File: config.mk
export PLATFORM = ihp-sg13g2
export DESIGN_NAME = oqpsk_chip_tx
export DESIGN_NICKNAME = d
export VERILOG_FILES = /design/src/rtl/zigbee_pkg.sv /design/src/rtl/chip_lut.sv /design/src/rtl/oqpsk_chip_tx.sv
export SDC_FILE = /design/constraint.sdc
export NUM_CORES = 1
export LEC_CHECK = 0
export ABC_AREA = 1
export CORE_MARGIN = 24
export CORE_UTILIZATION = 63
export DETAILED_ROUTE_END_ITERATION = 16
export DONT_BUFFER_PORTS = 1
export GPL_TIMING_DRIVEN = 0
export PLACE_DENSITY = 0.82
export SLEW_MARGIN = 20
export SYNTH_ARGS = -nofsm -noshare
export SYNTH_HDL_FRONTEND = slang
export SYNTH_SLANG_ARGS = --single-unit
File: constraint.sdc
create_clock -name i_clk -period 1.95 [get_ports i_clk]
set_clock_uncertainty 0.15 [all_clocks]
set_input_delay 0 -clock i_clk [delete_from_list [all_inputs] [get_ports i_clk]]
set_output_delay 0 -clock i_clk [all_outputs]
set_load 0.05 [all_outputs]
File: src/rtl/zigbee_pkg.sv
// Shared definitions for the 802.15.4 O-QPSK transmit chip path.
//   PN_CHIPS  : 32-chip PN sequence for each 4-bit data symbol.
//               Bit 31 holds chip c0 and bit 0 holds chip c31, so each
//               entry reads in transmit order from left to right.
//   tx_state_e: chip generator FSM states.
//   NB_P_MIN  : smallest usable chip period. Programmed values below
//               this are raised to it.
package zigbee_pkg;

    localparam int NB_P_MIN = 2;

    typedef enum logic [1:0] {
        IDLE = 2'd0,
        RUN  = 2'd1,
        TAIL = 2'd2
    } tx_state_e;

    // Entries 1..7 are entry 0 rotated right by 4*k chips. Entries 8..15
    // are entries 0..7 with the odd chips inverted (xor 0x55555555).
    localparam logic [31:0] PN_CHIPS [16] = '{
        32'hD9C3522E, 32'hED9C3522, 32'h2ED9C352, 32'h22ED9C35,
        32'h522ED9C3, 32'h3522ED9C, 32'hC3522ED9, 32'h9C3522ED,
        32'h8C96077B, 32'hB8C96077, 32'h7B8C9607, 32'h77B8C960,
        32'h077B8C96, 32'h6077B8C9, 32'h96077B8C, 32'hC96077B8
    };

endpackage

File: src/rtl/chip_lut.sv
// Combinational symbol-to-chip lookup.
//   i_sym   : 4-bit data symbol.
//   o_chips : its 32-chip PN sequence. Bit 31 holds c0.
module chip_lut
    import zigbee_pkg::*;
(
    input  logic [3:0]  i_sym,
    output logic [31:0] o_chips
);

    assign o_chips = PN_CHIPS[i_sym];

endmodule

File: src/rtl/oqpsk_chip_tx.sv
// O-QPSK transmit chip timing generator and spreader.
//   i_clk, i_rst     : clock and synchronous active-low reset.
//   i_nb_P           : clocks per rail chip. It is latched when each
//                      symbol is loaded, and values below 2 act as 2.
//   i_sym, i_sym_valid / o_sym_ready : symbol input. A transfer happens
//                      on any edge where valid and ready are both high.
//                      Ready is high whenever the one-entry holding
//                      register is empty.
//   o_chip_i, o_en_i : even chips and the strobe that marks each new one.
//   o_chip_q, o_en_q : odd chips, offset by floor(period/2) clocks.
//   o_sym_start      : marks the I strobe that carries chip c0.
//   o_busy           : high while the FSM is active or a symbol is held.
module oqpsk_chip_tx
    import zigbee_pkg::*;
#(
    parameter int NB_P_W = 6
) (
    input  logic              i_clk,
    input  logic              i_rst,
    input  logic [NB_P_W-1:0] i_nb_P,
    input  logic [3:0]        i_sym,
    input  logic              i_sym_valid,
    output logic              o_sym_ready,
    output logic              o_chip_i,
    output logic              o_chip_q,
    output logic              o_en_i,
    output logic              o_en_q,
    output logic              o_sym_start,
    output logic              o_busy
);

    localparam logic [NB_P_W-1:0] ONE    = NB_P_W'(1);
    localparam logic [NB_P_W-1:0] NB_MIN = NB_P_W'(NB_P_MIN);

    tx_state_e         state_q, state_d;
    logic              hold_valid_q, hold_valid_d;
    logic [3:0]        hold_sym_q, hold_sym_d;
    logic [NB_P_W-1:0] cnt_q, cnt_d;
    logic [NB_P_W-1:0] nb_lat_q, nb_lat_d;
    logic [NB_P_W-1:0] half_q, half_d;
    logic [3:0]        pair_q, pair_d;
    logic [31:0]       shreg_q, shreg_d;
    logic              chip_i_q, chip_i_d;
    logic              chip_q_q, chip_q_d;
    logic              en_i_q, en_i_d;
    logic              en_q_q, en_q_d;
    logic              sym_start_q, sym_start_d;

    logic [31:0]       lut_chips;
    logic              cnt_last;
    logic              sym_last;
    logic              load;

    chip_lut u_chip_lut (
        .i_sym   (hold_sym_q),
        .o_chips (lut_chips)
    );

    assign cnt_last = (cnt_q == nb_lat_q - ONE);
    assign sym_last = cnt_last && (pair_q == 4'd15);
    // A held symbol is loaded from IDLE. It is also loaded on the last
    // cycle of a running symbol, which keeps the chip stream gapless.
    assign load     = hold_valid_q && ((state_q == IDLE) || ((state_q == RUN) && sym_last));

    // State register
    always_ff @(posedge i_clk) begin
        if (!i_rst) begin
            state_q <= IDLE;
        end else begin
            state_q <= state_d;
        end
    end

    // Next-state logic
    always_comb begin
        state_d = state_q;
        case (state_q)
            IDLE: if (hold_valid_q) state_d = RUN;
            RUN:  if (sym_last && !hold_valid_q) state_d = TAIL;
            TAIL: if (cnt_q == half_q - ONE) state_d = IDLE;
            default: state_d = IDLE;
        endcase
    end

    // Datapath and output logic. Outputs are computed from the next counter
    // values, so a strobe is visible in the same cycle the counter
    // reaches its phase.
    always_comb begin
        hold_valid_d = hold_valid_q;
        hold_sym_d   = hold_sym_q;
        cnt_d        = cnt_q;
        nb_lat_d     = nb_lat_q;
        half_d       = half_q;
        pair_d       = pair_q;
        shreg_d      = shreg_q;
        chip_i_d     = chip_i_q;
        chip_q_d     = chip_q_q;
        en_i_d       = 1'b0;
        en_q_d       = 1'b0;
        sym_start_d  = 1'b0;

        if (load) begin
            hold_valid_d = 1'b0;
        end else if (i_sym_valid && !hold_valid_q) begin
            hold_valid_d = 1'b1;
            hold_sym_d   = i_sym;
        end

        if (load) begin
            nb_lat_d    = (i_nb_P < NB_MIN) ? NB_MIN : i_nb_P;
            half_d      = nb_lat_d >> 1;
            cnt_d       = '0;
            pair_d      = 4'd0;
            chip_i_d    = lut_chips[31];
            shreg_d     = lut_chips << 1;
            en_i_d      = 1'b1;
            sym_start_d = 1'b1;
        end else begin
            case (state_q)
                RUN: begin
                    if (cnt_last) begin
                        cnt_d = '0;
                        if (pair_q != 4'd15) begin
                            pair_d   = pair_q + 4'd1;
                            chip_i_d = shreg_q[31];
                            shreg_d  = shreg_q << 1;
                            en_i_d   = 1'b1;
                        end else begin
                            // Entering TAIL. The I rail goes quiet while
                            // c31 finishes on Q.
                            chip_i_d = 1'b0;
                        end
                    end else begin
                        cnt_d = cnt_q + ONE;
                        if (cnt_q + ONE == half_q) begin
                            chip_q_d = shreg_q[31];
                            shreg_d  = shreg_q << 1;
                            en_q_d   = 1'b1;
                        end
                    end
                end
                TAIL: begin
                    if (cnt_q == half_q - ONE) begin
                        cnt_d    = '0;
                        chip_q_d = 1'b0;
                    end else begin
                        cnt_d = cnt_q + ONE;
                    end
                end
                default: ;
            endcase
        end
    end

    always_ff @(posedge i_clk) begin
        if (!i_rst) begin
            hold_valid_q <= 1'b0;
            hold_sym_q   <= 4'd0;
            cnt_q        <= '0;
            nb_lat_q     <= '0;
            half_q       <= '0;
            pair_q       <= 4'd0;
            shreg_q      <= 32'd0;
            chip_i_q     <= 1'b0;
            chip_q_q     <= 1'b0;
            en_i_q       <= 1'b0;
            en_q_q       <= 1'b0;
            sym_start_q  <= 1'b0;
        end else begin
            hold_valid_q <= hold_valid_d;
            hold_sym_q   <= hold_sym_d;
            cnt_q        <= cnt_d;
            nb_lat_q     <= nb_lat_d;
            half_q       <= half_d;
            pair_q       <= pair_d;
            shreg_q      <= shreg_d;
            chip_i_q     <= chip_i_d;
            chip_q_q     <= chip_q_d;
            en_i_q       <= en_i_d;
            en_q_q       <= en_q_d;
            sym_start_q  <= sym_start_d;
        end
    end

    assign o_sym_ready = !hold_valid_q;
    assign o_chip_i    = chip_i_q;
    assign o_chip_q    = chip_q_q;
    assign o_en_i      = en_i_q;
    assign o_en_q      = en_q_q;
    assign o_sym_start = sym_start_q;
    assign o_busy      = (state_q != IDLE) || hold_valid_q;

endmodule

File: ihp-sg13g2_excerpts/config.mk
# Some lines of ihp-sg13g2/config.mk
# The design's config.mk overrides what is set with ?=.
export DONT_USE_CELLS += \
sg13g2_lgcp_1 \
sg13g2_sighold \
sg13g2_slgcp_1 \
sg13g2_dfrbp_2
export MIN_ROUTING_LAYER    ?= Metal2
export MAX_ROUTING_LAYER    ?= Metal5
File: ihp-sg13g2_excerpts/tech.lef
# Some lines of ihp-sg13g2/lef/sg13g2_tech.lef
LAYER Metal2
  TYPE ROUTING ;
  DIRECTION VERTICAL ;
  PITCH 0.48 ;
  WIDTH 0.20 ;
END Metal2
LAYER Metal3
  TYPE ROUTING ;
  DIRECTION HORIZONTAL ;
  PITCH 0.42 ;
  WIDTH 0.20 ;
END Metal3
LAYER Metal4
  TYPE ROUTING ;
  DIRECTION VERTICAL ;
  PITCH 0.48 ;
  WIDTH 0.20 ;
END Metal4
LAYER Metal5
  TYPE ROUTING ;
  DIRECTION HORIZONTAL ;
  PITCH 0.42 ;
  WIDTH 0.20 ;
END Metal5
# Some lines of ihp-sg13g2/lef/sg13g2_stdcell.lef
SITE CoreSite
  CLASS CORE ;
  SIZE 0.48 BY 3.78 ;
END CoreSite
File: ihp-sg13g2_excerpts/setRC.tcl
# Some lines of ihp-sg13g2/setRC.tcl
# Resistance in kohm and capacitance in pF, per um of wire. Final timing uses extracted values instead.
set_layer_rc -layer Metal2 -resistance 2.53519E-03 -capacitance 1.69121E-04
set_layer_rc -layer Metal3 -resistance 1.54329E-03 -capacitance 1.82832E-04
set_layer_rc -layer Metal4 -resistance 6.31424E-04 -capacitance 1.66454E-04
set_layer_rc -layer Metal5 -resistance 6.84051E-04 -capacitance 8.57431E-05
set_wire_rc -signal -resistance 2.07259E-03 -capacitance 1.73072E-04
set_wire_rc -clock -resistance 2.48603E-03 -capacitance 1.44812E-04
File: ihp-sg13g2_excerpts/cells.lib
/* Excerpt of the cell library that the flow read, with its values unchanged. Cells: for some kinds
   of gate, the type with the most total area after synthesis of run 1. Some cells of the worst
   setup path after synthesis of run 1 are included. Some of that path's arcs have their delay
   table, in full. Further tables are examples, with their first few index points only. Everything
   else is left out. */
/* ihp-sg13g2/lib/sg13g2_stdcell_typ_1p20V_25C.lib */
library (sg13g2_stdcell_typ_1p20V_25C) {
  delay_model : table_lookup;
  capacitive_load_unit (1,pf);
  leakage_power_unit : "1pW";
  time_unit : "1ns";
  voltage_unit : "1V";
  nom_temperature : 25;
  nom_voltage : 1.2;
  operating_conditions (sg13g2_stdcell_typ_1p20V_25C) {
    process : 1;
    temperature : 25;
    voltage : 1.2;
  }
  lu_table_template (TIMING_DELAY_7x7ds1) {
    variable_1 : input_net_transition;
    variable_2 : total_output_net_capacitance;
  }
  power_lut_template (passive_POWER_7x1ds1) {
    variable_1 : input_transition_time;
  }
  cell (sg13g2_dfrbpq_1) {
    area : 48.9888;
    cell_leakage_power : 510.516;
    pin (Q) {
      direction : "output";
      function : "IQ";
      max_capacitance : 0.3;
    }
    pin (CLK) {
      direction : "input";
      capacitance : 0.00276968;
      internal_power () {
        rise_power (passive_POWER_7x1ds1) {
          index_1 ("0.0186, 0.0966");
          values ( \
            "0.0110468, 0.0106605" \
          );
        }
      }
    }
    pin (D) {
      direction : "input";
      capacitance : 0.00141962;
    }
    pin (RESET_B) {
      direction : "input";
      capacitance : 0.00508666;
    }
    ff (IQ,IQN) {
      clear : "RESET_B'";
      clocked_on : "CLK";
      next_state : "D";
    }
  }
  cell (sg13g2_inv_1) {
    area : 5.4432;
    pin (Y) {
      direction : "output";
      function : "!(A)";
      max_capacitance : 0.3;
      timing () {
        related_pin : "A";
        timing_sense : negative_unate;
        timing_type : combinational;
        cell_fall (TIMING_DELAY_7x7ds1) {
          index_1 ("0.0186, 0.0966, 0.174, 0.3294, 0.6408, 1.263, 2.5074");
          index_2 ("0.001, 0.0234, 0.039, 0.0648, 0.108, 0.18, 0.3");
          values ( \
            "0.0198838, 0.0721482, 0.106608, 0.163526, 0.258838, 0.417664, 0.68239", \
            "0.0396842, 0.11785, 0.155482, 0.21366, 0.309006, 0.467732, 0.732414", \
            "0.0504068, 0.151895, 0.196172, 0.259858, 0.357974, 0.517016, 0.781368", \
            "0.0639681, 0.20284, 0.259958, 0.33725, 0.447722, 0.613551, 0.87889", \
            "0.0825663, 0.278092, 0.355484, 0.457674, 0.59548, 0.788178, 1.07181", \
            "0.10692, 0.382434, 0.493138, 0.633677, 0.820791, 1.06594, 1.40599", \
            "0.138582, 0.518518, 0.678865, 0.883179, 1.1421, 1.4823, 1.92415" \
          );
        }
      }
    }
    pin (A) {
      direction : "input";
      capacitance : 0.00286745;
    }
  }
  cell (sg13g2_nand2_1) {
    area : 7.2576;
    cell_leakage_power : 81.2456;
    pin (Y) {
      direction : "output";
      function : "!(A*B)";
      max_capacitance : 0.3;
    }
    pin (A) {
      direction : "input";
      capacitance : 0.00288593;
    }
    pin (B) {
      direction : "input";
      capacitance : 0.00297812;
    }
  }
  cell (sg13g2_nand4_1) {
    area : 10.8864;
    pin (Y) {
      direction : "output";
      function : "!(A*B*C*D)";
      max_capacitance : 0.3;
      timing () {
        related_pin : "A";
        timing_sense : negative_unate;
        timing_type : combinational;
        cell_fall (TIMING_DELAY_7x7ds1) {
          index_1 ("0.0186, 0.0966, 0.174, 0.3294, 0.6408, 1.263, 2.5074");
          index_2 ("0.001, 0.0234, 0.039, 0.0648, 0.108, 0.18, 0.3");
          values ( \
            "0.0571422, 0.23621, 0.358715, 0.560983, 0.899797, 1.46363, 2.40448", \
            "0.0832838, 0.269501, 0.392465, 0.595222, 0.934148, 1.49842, 2.43911", \
            "0.101703, 0.302745, 0.426483, 0.629321, 0.968394, 1.53301, 2.47339", \
            "0.128065, 0.362824, 0.492718, 0.69756, 1.03638, 1.60097, 2.54196", \
            "0.166688, 0.458366, 0.607765, 0.829731, 1.17673, 1.74079, 2.68016", \
            "0.222943, 0.598115, 0.783269, 1.04512, 1.43144, 2.02012, 2.9652", \
            "0.306275, 0.798252, 1.03454, 1.36326, 1.83016, 2.50546, 3.51282" \
          );
        }
      }
    }
    pin (A) {
      direction : "input";
      capacitance : 0.00287103;
    }
    pin (B) {
      direction : "input";
      capacitance : 0.00301034;
    }
    pin (C) {
      direction : "input";
      capacitance : 0.00302907;
    }
    pin (D) {
      direction : "input";
      capacitance : 0.00299934;
    }
  }
  cell (sg13g2_nor2_1) {
    area : 7.2576;
    cell_leakage_power : 82.9235;
    pin (Y) {
      direction : "output";
      function : "!(A+B)";
      max_capacitance : 0.3;
    }
    pin (A) {
      direction : "input";
      capacitance : 0.00304068;
    }
    pin (B) {
      direction : "input";
      capacitance : 0.00291906;
    }
  }
  cell (sg13g2_nor2b_1) {
    area : 9.072;
    pin (Y) {
      direction : "output";
      function : "!(A+!B_N)";
      max_capacitance : 0.3;
      timing () {
        related_pin : "A";
        timing_sense : negative_unate;
        timing_type : combinational;
        cell_fall (TIMING_DELAY_7x7ds1) {
          index_1 ("0.0186, 0.0966, 0.174, 0.3294, 0.6408, 1.263, 2.5074");
          index_2 ("0.001, 0.0234, 0.039, 0.0648, 0.108, 0.18, 0.3");
          values ( \
            "0.0218649, 0.0737125, 0.108211, 0.165156, 0.260477, 0.419347, 0.684112", \
            "0.0430792, 0.119788, 0.157283, 0.215415, 0.310776, 0.469645, 0.734273", \
            "0.0544813, 0.15415, 0.198173, 0.261727, 0.359744, 0.518857, 0.783385", \
            "0.0687593, 0.205549, 0.262289, 0.339516, 0.449647, 0.615229, 0.880707", \
            "0.0872191, 0.280762, 0.358065, 0.460062, 0.597672, 0.79008, 1.07372", \
            "0.108967, 0.384378, 0.495463, 0.635317, 0.822715, 1.06855, 1.40809", \
            "0.130693, 0.515384, 0.677396, 0.882971, 1.1426, 1.48354, 1.92662" \
          );
        }
      }
    }
    pin (A) {
      direction : "input";
      capacitance : 0.00292348;
    }
    pin (B_N) {
      direction : "input";
      capacitance : 0.00226593;
    }
  }
}
### Yosys cells after proc, flatten, opt, wreduce, memory -nomap -nowiden

Memories as Yosys holds them, arrays and structs flattened.
Index checks and enable logic that the tools add are counted.

| storage, ports and cells | value |
|---|---|
| memories kept | 1 |
| memory bits (read-only) | 512 |
| bits in registers | 65 |
| output and inout bits | 7 |
| memory bits (writable) | 0 |
| logic and storage cells | 92 |
| latch bits | 0 |

| cells by class | value |
|---|---|
| bitwise logic cells | 4 |
| multiplexer cells | 29 |
| $add $sub $neg | 4 |
| divide/modulo/power cells | 0 |
| reductions and logical operators | 24 |
| multipliers | 0 |
| magnitude comparators | 2 |
| eq/ne operators | 14 |
| shifts and indexed selects | 0 |

Memory list:

| memory | depth | bits a word | rd ports | clocked after memory_dff | write ports | line | source |
|---|---|---|---|---|---|---|---|
| (name not given) | 16 | 32 | 1 | 0 | 0 | chip_lut.sv:11 | `assign o_chips = PN_CHIPS[i_sym];` |

Operator list:

| operator | count |
|---|---|
| $mux W32 | 7 |
| $mux W6 | 3 |
| $mux W1 | 13 |
| $eq A6 B6 Y1 | 2 |
| $pmux W6 S2 | 1 |
| $reduce_and A3 Y1 | 4 |
| $reduce_bool A2 Y1 | 5 |
| $add A6 B1 Y6 const B | 1 |
| $eq A6 B5 Y1 | 1 |
| $lt A6 B2 Y1 const B | 1 |
| $mux W2 | 3 |
| $ne A2 B1 Y1 const B | 3 |
| $ne A2 B2 Y1 const B | 3 |
| $pmux W2 S3 | 1 |
| $sub A5 B1 Y6 const B | 1 |
| $sub A6 B1 Y6 const B | 1 |
| $ge A5 B5 Y1 const B | 1 |
| $logic_and A1 B1 Y1 | 5 |
| $not A4 Y5 | 1 |
| $reduce_and A5 Y1 | 1 |
| $add A4 B1 Y4 const B | 1 |
| $eq A4 B4 Y1 const B | 1 |
| $ne A4 B4 Y1 const B | 1 |
| $reduce_and A2 Y1 | 2 |
| other kinds (11) | 14 |

### Logic depth before layout (Yosys ltp)

Gate-level depths: netlist of run 1.

| depth | value |
|---|---|
| word-level depth | 8 |
| mapped depth | 18 |
| gate-level depth less buffers | 15 |

### Cells and area by module

From an unflattened synthesis of run 1, not the netlist that was laid out.

| unflattened totals | value |
|---|---|
| cell total of the unflattened synthesis | 606 |
| area, all modules | 7348.3 um^2 |

Modules (own cells, without submodules):

| module | cells an instance | instances | area each (um^2) |
|---|---|---|---|
| oqpsk_chip_tx | 517 | 1 | 6530.0 |
| chip_lut | 89 | 1 | 818.3 |

### Least setup slack after synthesis of run 1

OpenSTA, ideal clock, no wires.

| timing path | value |
|---|---|
| kind | reg2reg |
| start | reg nb_lat_q[1] |
| end | reg shreg_q[30] |
| data required time | 1.681 ns |
| path slack | 0.346 ns |
| setup time | 0.119 ns |
| stages on the path, launching flop included | 16 |
| arrival | 1.335 ns |
| cells stage by stage | dfrbpq_1 -> buf_4 -> nor2_2 -> nand4_1 -> xor2_1 -> inv_1 -> nor2_1 -> nand3_1 -> nor2_1 -> nor2b_1 -> nand2_1 -> buf_8 -> buf_4 -> nand2b_1 -> nand2_1 -> nor2_1 |

| on the way | value |
|---|---|
| longest elaborated chain between the ends | 8 |

RTL lines:

| what | line | source |
|---|---|---|
| start, declared | oqpsk_chip_tx.sv:39 | `logic [NB_P_W-1:0] nb_lat_q, nb_lat_d;` |
| start signal, assigned | oqpsk_chip_tx.sv:173 | `nb_lat_q <= nb_lat_d;` |
| $sub A6 B1 Y6 (*) | oqpsk_chip_tx.sv:59 | `assign cnt_last = (cnt_q == nb_lat_q - ONE);` |
| $eq A6 B6 Y1 (*) | oqpsk_chip_tx.sv:59 |  |
| $logic_and A1 B1 Y1 | oqpsk_chip_tx.sv:60 | `assign sym_last = cnt_last && (pair_q == 4'd15);` |
| $logic_and A1 B1 Y1 | oqpsk_chip_tx.sv:63 | `assign load = hold_valid_q && ((state_q == IDLE) \|\| ((state_q == RUN) && sym_last));` |
| $logic_or A1 B1 Y1 | oqpsk_chip_tx.sv:63 |  |
| $logic_and A1 B1 Y1 | oqpsk_chip_tx.sv:63 |  |
| $ne A3 B1 Y1 (no source line) (tied with other cells) | n/a |  |
| $reduce_and A3 Y1 (no source line) | n/a |  |
| end signal, assigned | oqpsk_chip_tx.sv:176 | `shreg_q <= shreg_d;` |
| end, declared | oqpsk_chip_tx.sv:42 | `logic [31:0] shreg_q, shreg_d;` |

Every way passes the cells marked *; elsewhere a longest branch is shown, timed or not. The select of a mux whose other input is x is not followed.
A chain may end at the register's enable or synchronous reset.

### Final worst setup path of run 1

| timing path | value |
|---|---|
| start | reg nb_lat_q[1] |
| end | reg shreg_q[10] |

Same word-level chain as after synthesis.

### Cells and area after synthesis of run 1, for the excerpt's cell types

Instances and area:

| cell type | count | area (um^2) |
|---|---|---|
| dfrbpq_1 | 59 | 2890.3 |
| nand2_1 | 147 | 1066.9 |
| nor2_1 | 82 | 595.1 |
| inv_1 | 66 | 359.3 |
| nor2b_1 | 15 | 136.1 |
| nand4_1 | 6 | 65.3 |
| other types (19) | 158 | 1636.6 |
| total | 533 | 6749.6 |

### Cell delays on the worst setup path before layout of run 1

OpenSTA, ideal clock, no wires.

| launch | value |
|---|---|
| kind | reg2reg |
| launch clock arrival | 0.0000 ns |

Arc by arc:

| cell type | pins | transitions | slew at the input (ns) | fanout | output load (pF) | cell delay (ns) | output arrival (ns) |
|---|---|---|---|---|---|---|---|
| dfrbpq_1 | CLK -> Q | rise -> fall | 0.0000 | 1 | 0.0036 | 0.1515 | 0.1515 |
| buf_4 | A -> X | fall -> fall | 0.0218 | 6 | 0.0261 | 0.0814 | 0.2330 |
| nor2_2 | A -> Y | fall -> rise | 0.0348 | 4 | 0.0139 | 0.0834 | 0.3164 |
| nand4_1 | A -> Y | rise -> fall | 0.0804 | 3 | 0.0108 | 0.1588 | 0.4752 |
| xor2_1 | B -> X | fall -> rise | 0.1585 | 2 | 0.0060 | 0.1219 | 0.5972 |
| inv_1 | A -> Y | rise -> fall | 0.0816 | 1 | 0.0031 | 0.0426 | 0.6398 |
| nor2_1 | A -> Y | fall -> rise | 0.0282 | 2 | 0.0062 | 0.0755 | 0.7153 |
| nand3_1 | B -> Y | rise -> fall | 0.0765 | 3 | 0.0114 | 0.1382 | 0.8536 |
| nor2_1 | B -> Y | fall -> rise | 0.1202 | 1 | 0.0030 | 0.0756 | 0.9291 |
| nor2b_1 | A -> Y | rise -> fall | 0.0626 | 2 | 0.0057 | 0.0475 | 0.9767 |
| nand2_1 | A -> Y | fall -> rise | 0.0333 | 1 | 0.0087 | 0.0501 | 1.0268 |
| buf_8 | A -> X | rise -> rise | 0.0524 | 10 | 0.0336 | 0.0851 | 1.1119 |
| buf_4 | A -> X | rise -> rise | 0.0316 | 10 | 0.0297 | 0.1013 | 1.2132 |
| nand2b_1 | B -> Y | rise -> fall | 0.0468 | 1 | 0.0028 | 0.0544 | 1.2676 |
| nand2_1 | A -> Y | fall -> rise | 0.0346 | 1 | 0.0030 | 0.0332 | 1.3008 |
| nor2_1 | A -> Y | rise -> fall | 0.0420 | 1 | 0.0014 | 0.0341 | 1.3349 |

| end of the path | value |
|---|---|
| arrival | 1.3349 ns |
| data required time | 1.6807 ns |
| path slack | 0.3458 ns |

==> impl_metrics.yaml, run 1 <==
run_status:
  outcome: "finished with violations"
  violations: "max-fanout violations, negative setup slack"
yosys:
  ys_types: 25
  synth_top_area_frac: 0.4282
  synth-seq-area-share: 0.4282
  synth_area_leaders: "dfrbpq_1 (43%), nand2_1 (16%), nor2_1 (8.8%)"
  yosys_most_used_dff: "dfrbpq_1"
  synth_top_cell_by_area: "dfrbpq_1"
  avgSynthCellArea_sq_um: 12.66
  syn_area_sq_um: 6750
  ys_warn_count: 1
  syn_inst: 533
  yosys_register_bits: 59
timing:
  report.final.setup_viol: 48
  finalCriticalPeriod_ps: 2138
  fin_crit_sh: 1.097
  hold_violations: 0
  finalMaxSlewViolations: 0
  fin_ws_ps: -188.2
  drv_fanout: 1
  worst_pin_slew_ps: 470.5
  rsz0062_at_grt: "yes"
  fmax_mhz: 467.7
  slew_headroom: 0.8124
detailed_routing:
  ant_nets: 0
  drtIter0Drc: 641
  first_pass_iters: 5
  post_drt_wl_per_cell_um: 29.06
  via_count: 4527
  drt-total-wl_um: 19880
  avgViaCountPerCell: 6.618
  drc_errors: 0
die:
  rows: 26
  die_h_um: 151.5
  die_x_um: 151.5
  core_sq_um: 10140
  start_util: 0.6655
  io_pins: 20
  die_area_sq_um: 22950
  n_tap_cell: 0
final_layout:
  nFillCells: 248
  drive_gt1_frac: 0.2120
  stdcell_area_sq_um: 9273
  fin_nets: 694
  multi_input_area_sq_um: 3625
  n_antenna_cell: 0
  seq_area_sq_um: 2892
  area_delta_synth_final_pct: 37.39
setup_path:
  worstReg2RegStart: "nb_lat_q[1]"
  worstPathArrival_ps: 2200
  r2r_slack_ps: -190
  reg2reg_to: "shreg_q[10]"
  crit_type: "flip-flop to flip-flop"
  worstSetupStartpointType: "flip-flop"
  reg2reg_depth: 16
  end_kind: "flip-flop"
  cp_data_required_time_ps: 2010
  cp_max_fo: 8
clock_tree:
  cts.sinks: 59
  cts-root-buf: "buf_4"
  htreeDepth: 4
  clock_path_buffers: 2
  clock_latency_ps: 340
  cts_buffers: 17
  cts_tree: "done"
  cts.clk_slew.worst_paths_ps: 30
placement:
  post-place-ws_ps: -421.4
  port_buffers: 0
  place_congestion: 0.4974
  placed_cell_area_sq_um: 7301
  dp_hpwl_um: 10130
pwr:
  max-vdd-ir-drop_mv: 4.391
  p_leak_uw: 0.1506
  powerDensity_nw_per_um2: 372.8
global_route:
  antenna_found_initial: 0
  grtUsageTotal: 0.08614
  grt_pass1_vias: 3723
  grt_pass1_wl_um: 23030
  overflow: 0
  grt_max_degree: 17
hold_path:
  hold-path-endpoint: "nb_lat_q[3]"
  holdCritPathClass: "input port to flip-flop"
  hold_depth: 3
  min-delay-start: "i_nb_P[3]"
job:
  cap_viol_max_count: 0
-- Yosys cell counts (2+ instances only) --
| master | count |
|---|---|
| nor2b_1 | 15 |
| nand2_2 | 3 |
| xnor2_1 | 23 |
| buf_2 | 7 |
| inv_1 | 66 |
| xor2_1 | 3 |
| dfrbpq_1 | 59 |
| nand2b_1 | 11 |
| nor2_1 | 82 |
| nand3_1 | 11 |
| nand2_1 | 147 |
| nor3_1 | 26 |
| a21oi_1 | 27 |
| o21ai_1 | 21 |
| nor4_1 | 2 |
| buf_4 | 6 |
| nand4_1 | 6 |
| buf_1 | 8 |
| nand3b_1 | 2 |
| nor2_2 | 3 |
-- flip-flops by register name (all words and copies together), names as in the netlist --
signal / cells
nb_lat_q: 6
o_chip_q: 1
o_en_i: 1
o_sym_start: 1
hold_sym_q: 4
state_q: 2
hold_valid_q: 1
cnt_q: 6
o_chip_i: 1
shreg_q: 31
pair_q: 4
o_en_q: 1
-- per-layer routing --
layer | vias up | wire length, um | global-route usage
Metal5 | - | 179 | 0
Metal4 | 22 | 3314 | 0.006762
Metal3 | 481 | 7618 | 0.1346
Metal2 | 2091 | 8763 | 0.2125
Metal1 | 1933 | - | -
-- worst max-delay path, cell delays in order (launching register included) --
cell and delay (ps):
dfrbpq_2 190, buf_8 80, buf_1 70, nor3_2 130, nand2_1 110, o21ai_1 180, a21oi_1 120, nor3_1 160
nand2_2 160, nand2_2 80, nand2_2 110, buf_16 120, buf_8 80, buf_16 70, nand2_1 30, nand2_1 80
nor2_1 100
-- layout make-up --
| class | count | area share |
|---|---|---|
| buffer | 21 | 0.03991 |
| clock buffer | 17 | 0.04226 |
| clock inverter | 5 | 0.002935 |
| inverter | 66 | 0.04031 |
| multi-input combinational | 385 | 0.3909 |
| sequential | 59 | 0.3119 |
| tie | 59 | 0.04617 |
| timing repair buffer | 72 | 0.1256 |
-- power breakdown --
group | internal (uW) | total (uW) | switching (uW)
clock | 625 | 1000 | 379
combinational | 298 | 701 | 402
sequential | 1720 | 1750 | 27.4
-- how the worst max path moves through the flow --
stage                start           to  cells past startpoint
2_1_floorplan  nb_lat_q[1]  shreg_q[30]                     15
3_3_place_gp   nb_lat_q[1]  shreg_q[31]                     13
3_5_place_dp   nb_lat_q[1]  shreg_q[24]                     17
4_1_cts        nb_lat_q[1]   shreg_q[8]                     18
5_1_grt        nb_lat_q[1]  shreg_q[10]                     16
6_report       nb_lat_q[1]  shreg_q[10]                     16
-- kinds of logic (layout without fill, tap and decap cells) --
kind of cell	after synthesis	count (layout)	share of synthesized area
buffers and inverters	88	181	0.08763
DFF	59	59	0.4282
other	1	59	0.001075
AOI/OAI and AO/OA	49	49	0.06667
and+or+nand+nor	310	310	0.3605
xor gates and xnor gates	26	26	0.05591
-- placed cells by master (no fill, tap or decap) --
cell	instances
nand2_1	118
inv_1	69
nor2_1	60
tiehi	59
dfrbpq_1	58
buf_1	37
buf_8	33
nand2_2	32
nor2_2	25
xnor2_1	23
o21ai_1	21
a21oi_1	20
dlygate4sd3_1	19
nor3_2	16
nand3_1	11
nand2b_1	11
nor3_1	10
buf_16	10
nor2b_2	8
buf_2	8
nor2b_1	8
a21oi_2	7
nand4_1	6
xor2_1	3
buf_4	3
nor4_1	2
nand3b_1	2
a221oi_1	1
inv_8	1
inv_2	1
or2_1	1
dfrbpq_2	1
-- repair_timing --
action                     4_1_cts  5_1_grt
resized for setup               36      123
hold buffers                    19        0
hold endpoints to repair        15        0
setup endpoints to repair       41       50
pin swaps                        4       31
setup buffers                   10       25
-- through the flow --
step / setup TNS [ps] / std cells / hold slack [ps] / power [uW] / util
2_1_floorplan: 0 / 591 / -50.61 / 2078 / -
3_3_place_gp: 0 / 591 / -46.03 / 2146 / 0.7070
3_5_place_dp: -11670 / 609 / -44.67 / 2177 / 0.7199
4_1_cts: -7.490 / 660 / 7.160 / 3222 / 0.8136
5_1_grt: -10440 / 684 / 4.260 / 3557 / 0.9143
6_report: -5038 / 684 / 17.27 / 3457 / 0.9143
Power figures use the tool's default switching activity.
==> run 2: changes to the inputs <==
PLACE_DENSITY = unset   (was 0.82)
PLACE_DENSITY_LB_ADDON = 0.25   (was unset)
SLEW_MARGIN = unset   (was 20)
==> impl_metrics.yaml, run 2 (synthesized netlist as in run 1, its figures left out) <==
hold_path:
  hold_depth: 3
  holdCritPathClass: "input port to flip-flop"
die:
  core_sq_um: 10140
  n_tap_cell: 0
  start_util: 0.6655
  die_area_sq_um: 22950
  die_h_um: 151.5
  io_pins: 20
  rows: 26
  die_x_um: 151.5
final_layout:
  multi_input_area_sq_um: 3671
  regMostFlops: "shreg_q"
  area_delta_synth_final_pct: 36.75
  n_antenna_cell: 0
  nFillCells: 242
  final_cell_mix: "nand2_1 (108), inv_1 (69), nor2_1 (60)"
  fin_nets: 687
  seq_area_sq_um: 2894
  drive_gt1_frac: 0.2290
  largest_reg_flops: 31
  largest_registers: "shreg_q (31), cnt_q (6), nb_lat_q (6)"
  stdcell_area_sq_um: 9230
  final_common_cell: "nand2_1"
timing:
  hold_violations: 0
  tns_ps: -3418
  fin_crit_sh: 1.067
  finalMaxSlewViolations: 0
  worst_pin_slew_ps: 500.4
  rsz0062_at_grt: "yes"
  report.final.setup_viol: 44
  drv_fanout: 1
  fin_ws_ps: -131.2
  finalCriticalPeriod_ps: 2081
  fmax_mhz: 480.5
  slew_headroom: 0.8004
setup_path:
  cp_num_cells: 20
  cp_slowest_cell: "dfrbpq_2"
  critPathMaxStageDelay_ps: 190
  cp_max_fo: 8
  worstSetupStartpointType: "flip-flop"
  worstPathArrival_ps: 2150
  crit_path_frequent_cell: "nand2_2"
  cp_data_required_time_ps: 2020
  crit_type: "flip-flop to flip-flop"
  path_delay_family: "simple AND/OR/NAND/NOR gates"
  end_kind: "flip-flop"
  crit_buf_inv: 6
  worstPathCellList: "buf_8, nor2_2, buf_1, nand2_2, nand2_1, nand3_1, nand2_2, nand2_2, nor2b_2, nand3_1, buf_2, nand2_2, nand2_2, buf_8, buf_8, buf_16, nand2_1, nand2_1, nor2b_1, nor2_1"
  reg2reg_depth: 20
global_route:
  grtUsageTotal: 0.08547
  grt_max_degree: 17
  grt_pass1_vias: 3634
  antenna_found_initial: 0
  grt_pass1_wl_um: 22450
  overflow: 0
detailed_routing:
  drc_errors: 0
  drtIter0Drc: 550
  ant_nets: 0
  via_count: 4437
  post_drt_wl_per_cell_um: 29.40
  avgViaCountPerCell: 6.554
  first_pass_iters: 5
  drt-total-wl_um: 19910
pwr:
  total_power_uw: 3454
  p_leak_uw: 0.1545
  power.share.clock: 0.292
  power_frac_seq: 0.507
  power_frac_comb: 0.201
  switchingPower_uw: 809.4
  max-vdd-ir-drop_mv: 7.800
  p_sw_frac: 0.2343
  powerDensity_nw_per_um2: 374.2
  p_int_uw: 2644
placement:
  port_buffers: 0
  placed_cell_area_sq_um: 7301
  place_congestion: 0.5095
  dp_hpwl_um: 9998
clock_tree:
  clock_path_buffers: 2
  cts.clk_slew.worst_paths_ps: 30
  cts.sinks: 59
  cts-root-buf: "buf_4"
  htreeDepth: 4
  cts_buffers: 17
  cts_tree: "done"
  clock_latency_ps: 340
run_status:
  outcome: "finished with violations"
  violations: "max-fanout violations, negative setup slack"
job:
  cap_viol_max_count: 0
## run 2: cell types whose count changed in the layout (fill, tap and decap cells not counted), moves of 2 or more
cell     delta
nand2_1    -10
buf_8       +3
nand2_2    +10
buf_2       -2
buf_16      -2
buf_1       -6
## run 2: path summary, 6_finish.rpt
path	end	from	slack, ps
worst min register to register	pair_q[3]	pair_q[3]	160
worst max register to register	shreg_q[12]	nb_lat_q[1]	-130
worst min-delay path	nb_lat_q[3]	i_nb_P[3]	20
worst max-delay path	shreg_q[12]	nb_lat_q[1]	-130
## run 2: cell type report
class / count / area share
Inverter: 66 / 0.03932
Tie cell: 59 / 0.04639
Timing Repair Buffer: 64 / 0.1109
Clock buffer: 17 / 0.04246
Clock inverter: 5 / 0.002949
Buffer: 22 / 0.04679
Multi-Input combinational cell: 385 / 0.3977
Sequential cell: 59 / 0.3135
## run 2: per-stage QoR
stage               setup slack, ps  std cells  hold slack [ps]  utilization
floorplan                     345.8        591           -50.61            -
global placement              58.13        591           -46.09       0.7070
detailed placement           -345.5        609           -44.25       0.7199
CTS                           6.312        656            1.962       0.8055
global route                 -261.4        677            19.46       0.9100
finish                       -131.2        677            19.02       0.9100
## run 2: metal layers
| metal | track usage | routed length, um |
|---|---|---|
| Metal2 | 0.2214 | 8977 |
| Metal5 | 0 | 102 |
| Metal3 | 0.1222 | 7381 |
| Metal4 | 0.01082 | 3445 |
## run 2: timing repair
action | in CTS | in global routing
setup endpoints to repair | 41 | 47
gates resized for setup | 25 | 136
endpoints found under the hold margin | 16 | 0
hold buffers | 20 | 0
setup buffers | 5 | 21
pin swaps | 5 | 29
## run 2: power groups by stage
| stage | combinational [uW] | clock (uW) | sequential [uW] |
|---|---|---|---|
| floorplan | 320 | 0 | 1760 |
| global placement | 382 | 0 | 1760 |
| detailed placement | 413 | 0 | 1760 |
| CTS | 464 | 987 | 1750 |
| global route | 735 | 1060 | 1760 |
| finish | 693 | 1010 | 1750 |
## run 2: tightest hold or removal path: stages
cell and delay (ps):
dlygate4sd3_1 390, nand2_2 50, o21ai_1 40
==> run 3: changes to the inputs <==
HOLD_SLACK_MARGIN = 0.05   (was unset)
==> impl_metrics.yaml, run 3 (synthesized netlist as in run 1, its figures left out) <==
timing:
  timing.hold.ws_ps: 115.8
  worst_pin_slew_ps: 484.6
  fin_ws_ps: -70.78
  fmax_mhz: 494.9
  finalCriticalPeriod_ps: 2021
  drv_fanout: 1
  slew_headroom: 0.8067
  finalMaxSlewViolations: 0
  report.final.setup_viol: 34
  fin_crit_sh: 1.036
  rsz0062_at_grt: "yes"
  hold_violations: 0
clock_tree:
  cts_buffers: 17
  htreeDepth: 4
  clock_latency_ps: 330
  cts.sinks: 59
  cts.clk_slew.worst_paths_ps: 30
  clock_path_buffers: 2
  cts-root-buf: "buf_4"
  cts_tree: "done"
setup_path:
  crit_type: "flip-flop to flip-flop"
  worstPathArrival_ps: 2080
  end_kind: "flip-flop"
  cp_data_required_time_ps: 2010
  cp_max_fo: 8
  worstSetupStartpointType: "flip-flop"
  reg2reg_depth: 17
  reg2reg_to: "shreg_q[31]"
  r2r_slack_ps: -70
  worstReg2RegStart: "nb_lat_q[1]"
die:
  core_sq_um: 10140
  die_x_um: 151.5
  n_tap_cell: 0
  io_pins: 20
  die_h_um: 151.5
  start_util: 0.6655
  rows: 26
  die_area_sq_um: 22950
global_route:
  grt_max_degree: 17
  grtUsageTotal: 0.08691
  antenna_found_initial: 0
  overflow: 0
  grt_pass1_wl_um: 22900
  grt_pass1_vias: 3699
detailed_routing:
  post_drt_wl_per_cell_um: 26.30
  drc_errors: 0
  drtIter0Drc: 793
  ant_nets: 0
  via_count: 4293
  first_pass_iters: 5
  avgViaCountPerCell: 6.267
  drt-total-wl_um: 18010
final_layout:
  regMostFlops: "shreg_q"
  n_antenna_cell: 0
  drive_gt1_frac: 0.1927
  final_common_cell: "nand2_1"
  finish.utilization: 0.8905
  largest_reg_flops: 31
  nFillCells: 272
  largest_registers: "shreg_q (31), cnt_q (6), nb_lat_q (6)"
  final_cell_mix: "nand2_1 (121), inv_1 (70), nor2_1 (64)"
  fin_nets: 695
  area_delta_synth_final_pct: 33.82
  final_cells: 685
hold_path:
  hold_depth: 4
  min-delay-start: "i_rst"
  hold-path-endpoint: "shreg_q[20]"
  holdCritPathClass: "input port to flip-flop"
pwr:
  p_leak_uw: 0.1583
  max-vdd-ir-drop_mv: 4.103
  powerDensity_nw_per_um2: 374.0
placement:
  dpl.cell_count: 609
  port_buffers: 0
  place_congestion: 0.5095
  dp_hpwl_um: 9998
run_status:
  violations: "max-fanout violations, negative setup slack"
  outcome: "finished with violations"
job:
  cap_viol_max_count: 0
-- run 3: stage by stage --
step / cell area (sq um) / power, uW / worst slack, ps / setup TNS (ps)
2_1_floorplan: 7171 / 2078 / 345.8 / 0
3_3_place_gp: 7171 / 2144 / 58.13 / 0
3_5_place_dp: 7301 / 2177 / -345.5 / -9606
4_1_cts: 8285 / 3208 / 6.312 / 0
5_1_grt: 9032 / 3489 / -184.3 / -5522
6_report: 9032 / 3378 / -70.78 / -1188
-- run 3: power breakdown --
part	switching, uW	internal [uW]
clock network	366	625
logic	370	266
registers	26.0	1720
total	762	2620
-- run 3: layout make-up --
cell class,count,area [sq um],area share
Tie cell,59,428.2,0.04741
Inverter,66,361.1,0.03998
Timing Repair Buffer,72,1009,0.1117
Buffer,22,335.7,0.03716
Sequential cell,59,2894,0.3204
Clock inverter,5,27.22,0.003013
Clock buffer,17,391.9,0.04339
Multi-Input combinational cell,385,3585,0.3969
-- run 3: what timing repair did --
action	CTS	global route
resized for setup	25	99
hold buffers	27	0
endpoints found under the hold margin	22	0
setup buffers	5	22
pin swaps	5	28
endpoints found under the setup margin	41	47
-- run 3: how the worst max path moves through the flow --
stage / start / cells past startpoint / slack, ps / to
6_report: nb_lat_q[1] / 17 / -70 / shreg_q[31]
4_1_cts: nb_lat_q[1] / 17 / 6 / shreg_q[28]
3_5_place_dp: nb_lat_q[1] / 17 / -350 / shreg_q[31]
5_1_grt: nb_lat_q[1] / 18 / -180 / nb_lat_q[1]
3_3_place_gp: nb_lat_q[1] / 13 / 60 / shreg_q[31]
2_1_floorplan: nb_lat_q[1] / 15 / 350 / shreg_q[30]
-- run 3: routing by layer --
layer | track usage | wire length, um
Metal5 | 0 | 149
Metal4 | 0.01179 | 3106
Metal3 | 0.1237 | 6705
Metal2 | 0.2251 | 8053
-- run 3: worst max-delay path, stage by stage (launching register included) --
cell	delay, ps
dfrbpq_2	190
buf_8	80
nor2_2	80
nand3_1	160
nand2_2	90
nand3_1	140
nor2b_2	130
nand3_1	60
nor2_1	40
nor2b_1	140
nand2_2	100
buf_8	90
buf_8	90
buf_8	80
buf_8	80
nand2_1	60
nand2_1	70
nor2_1	70
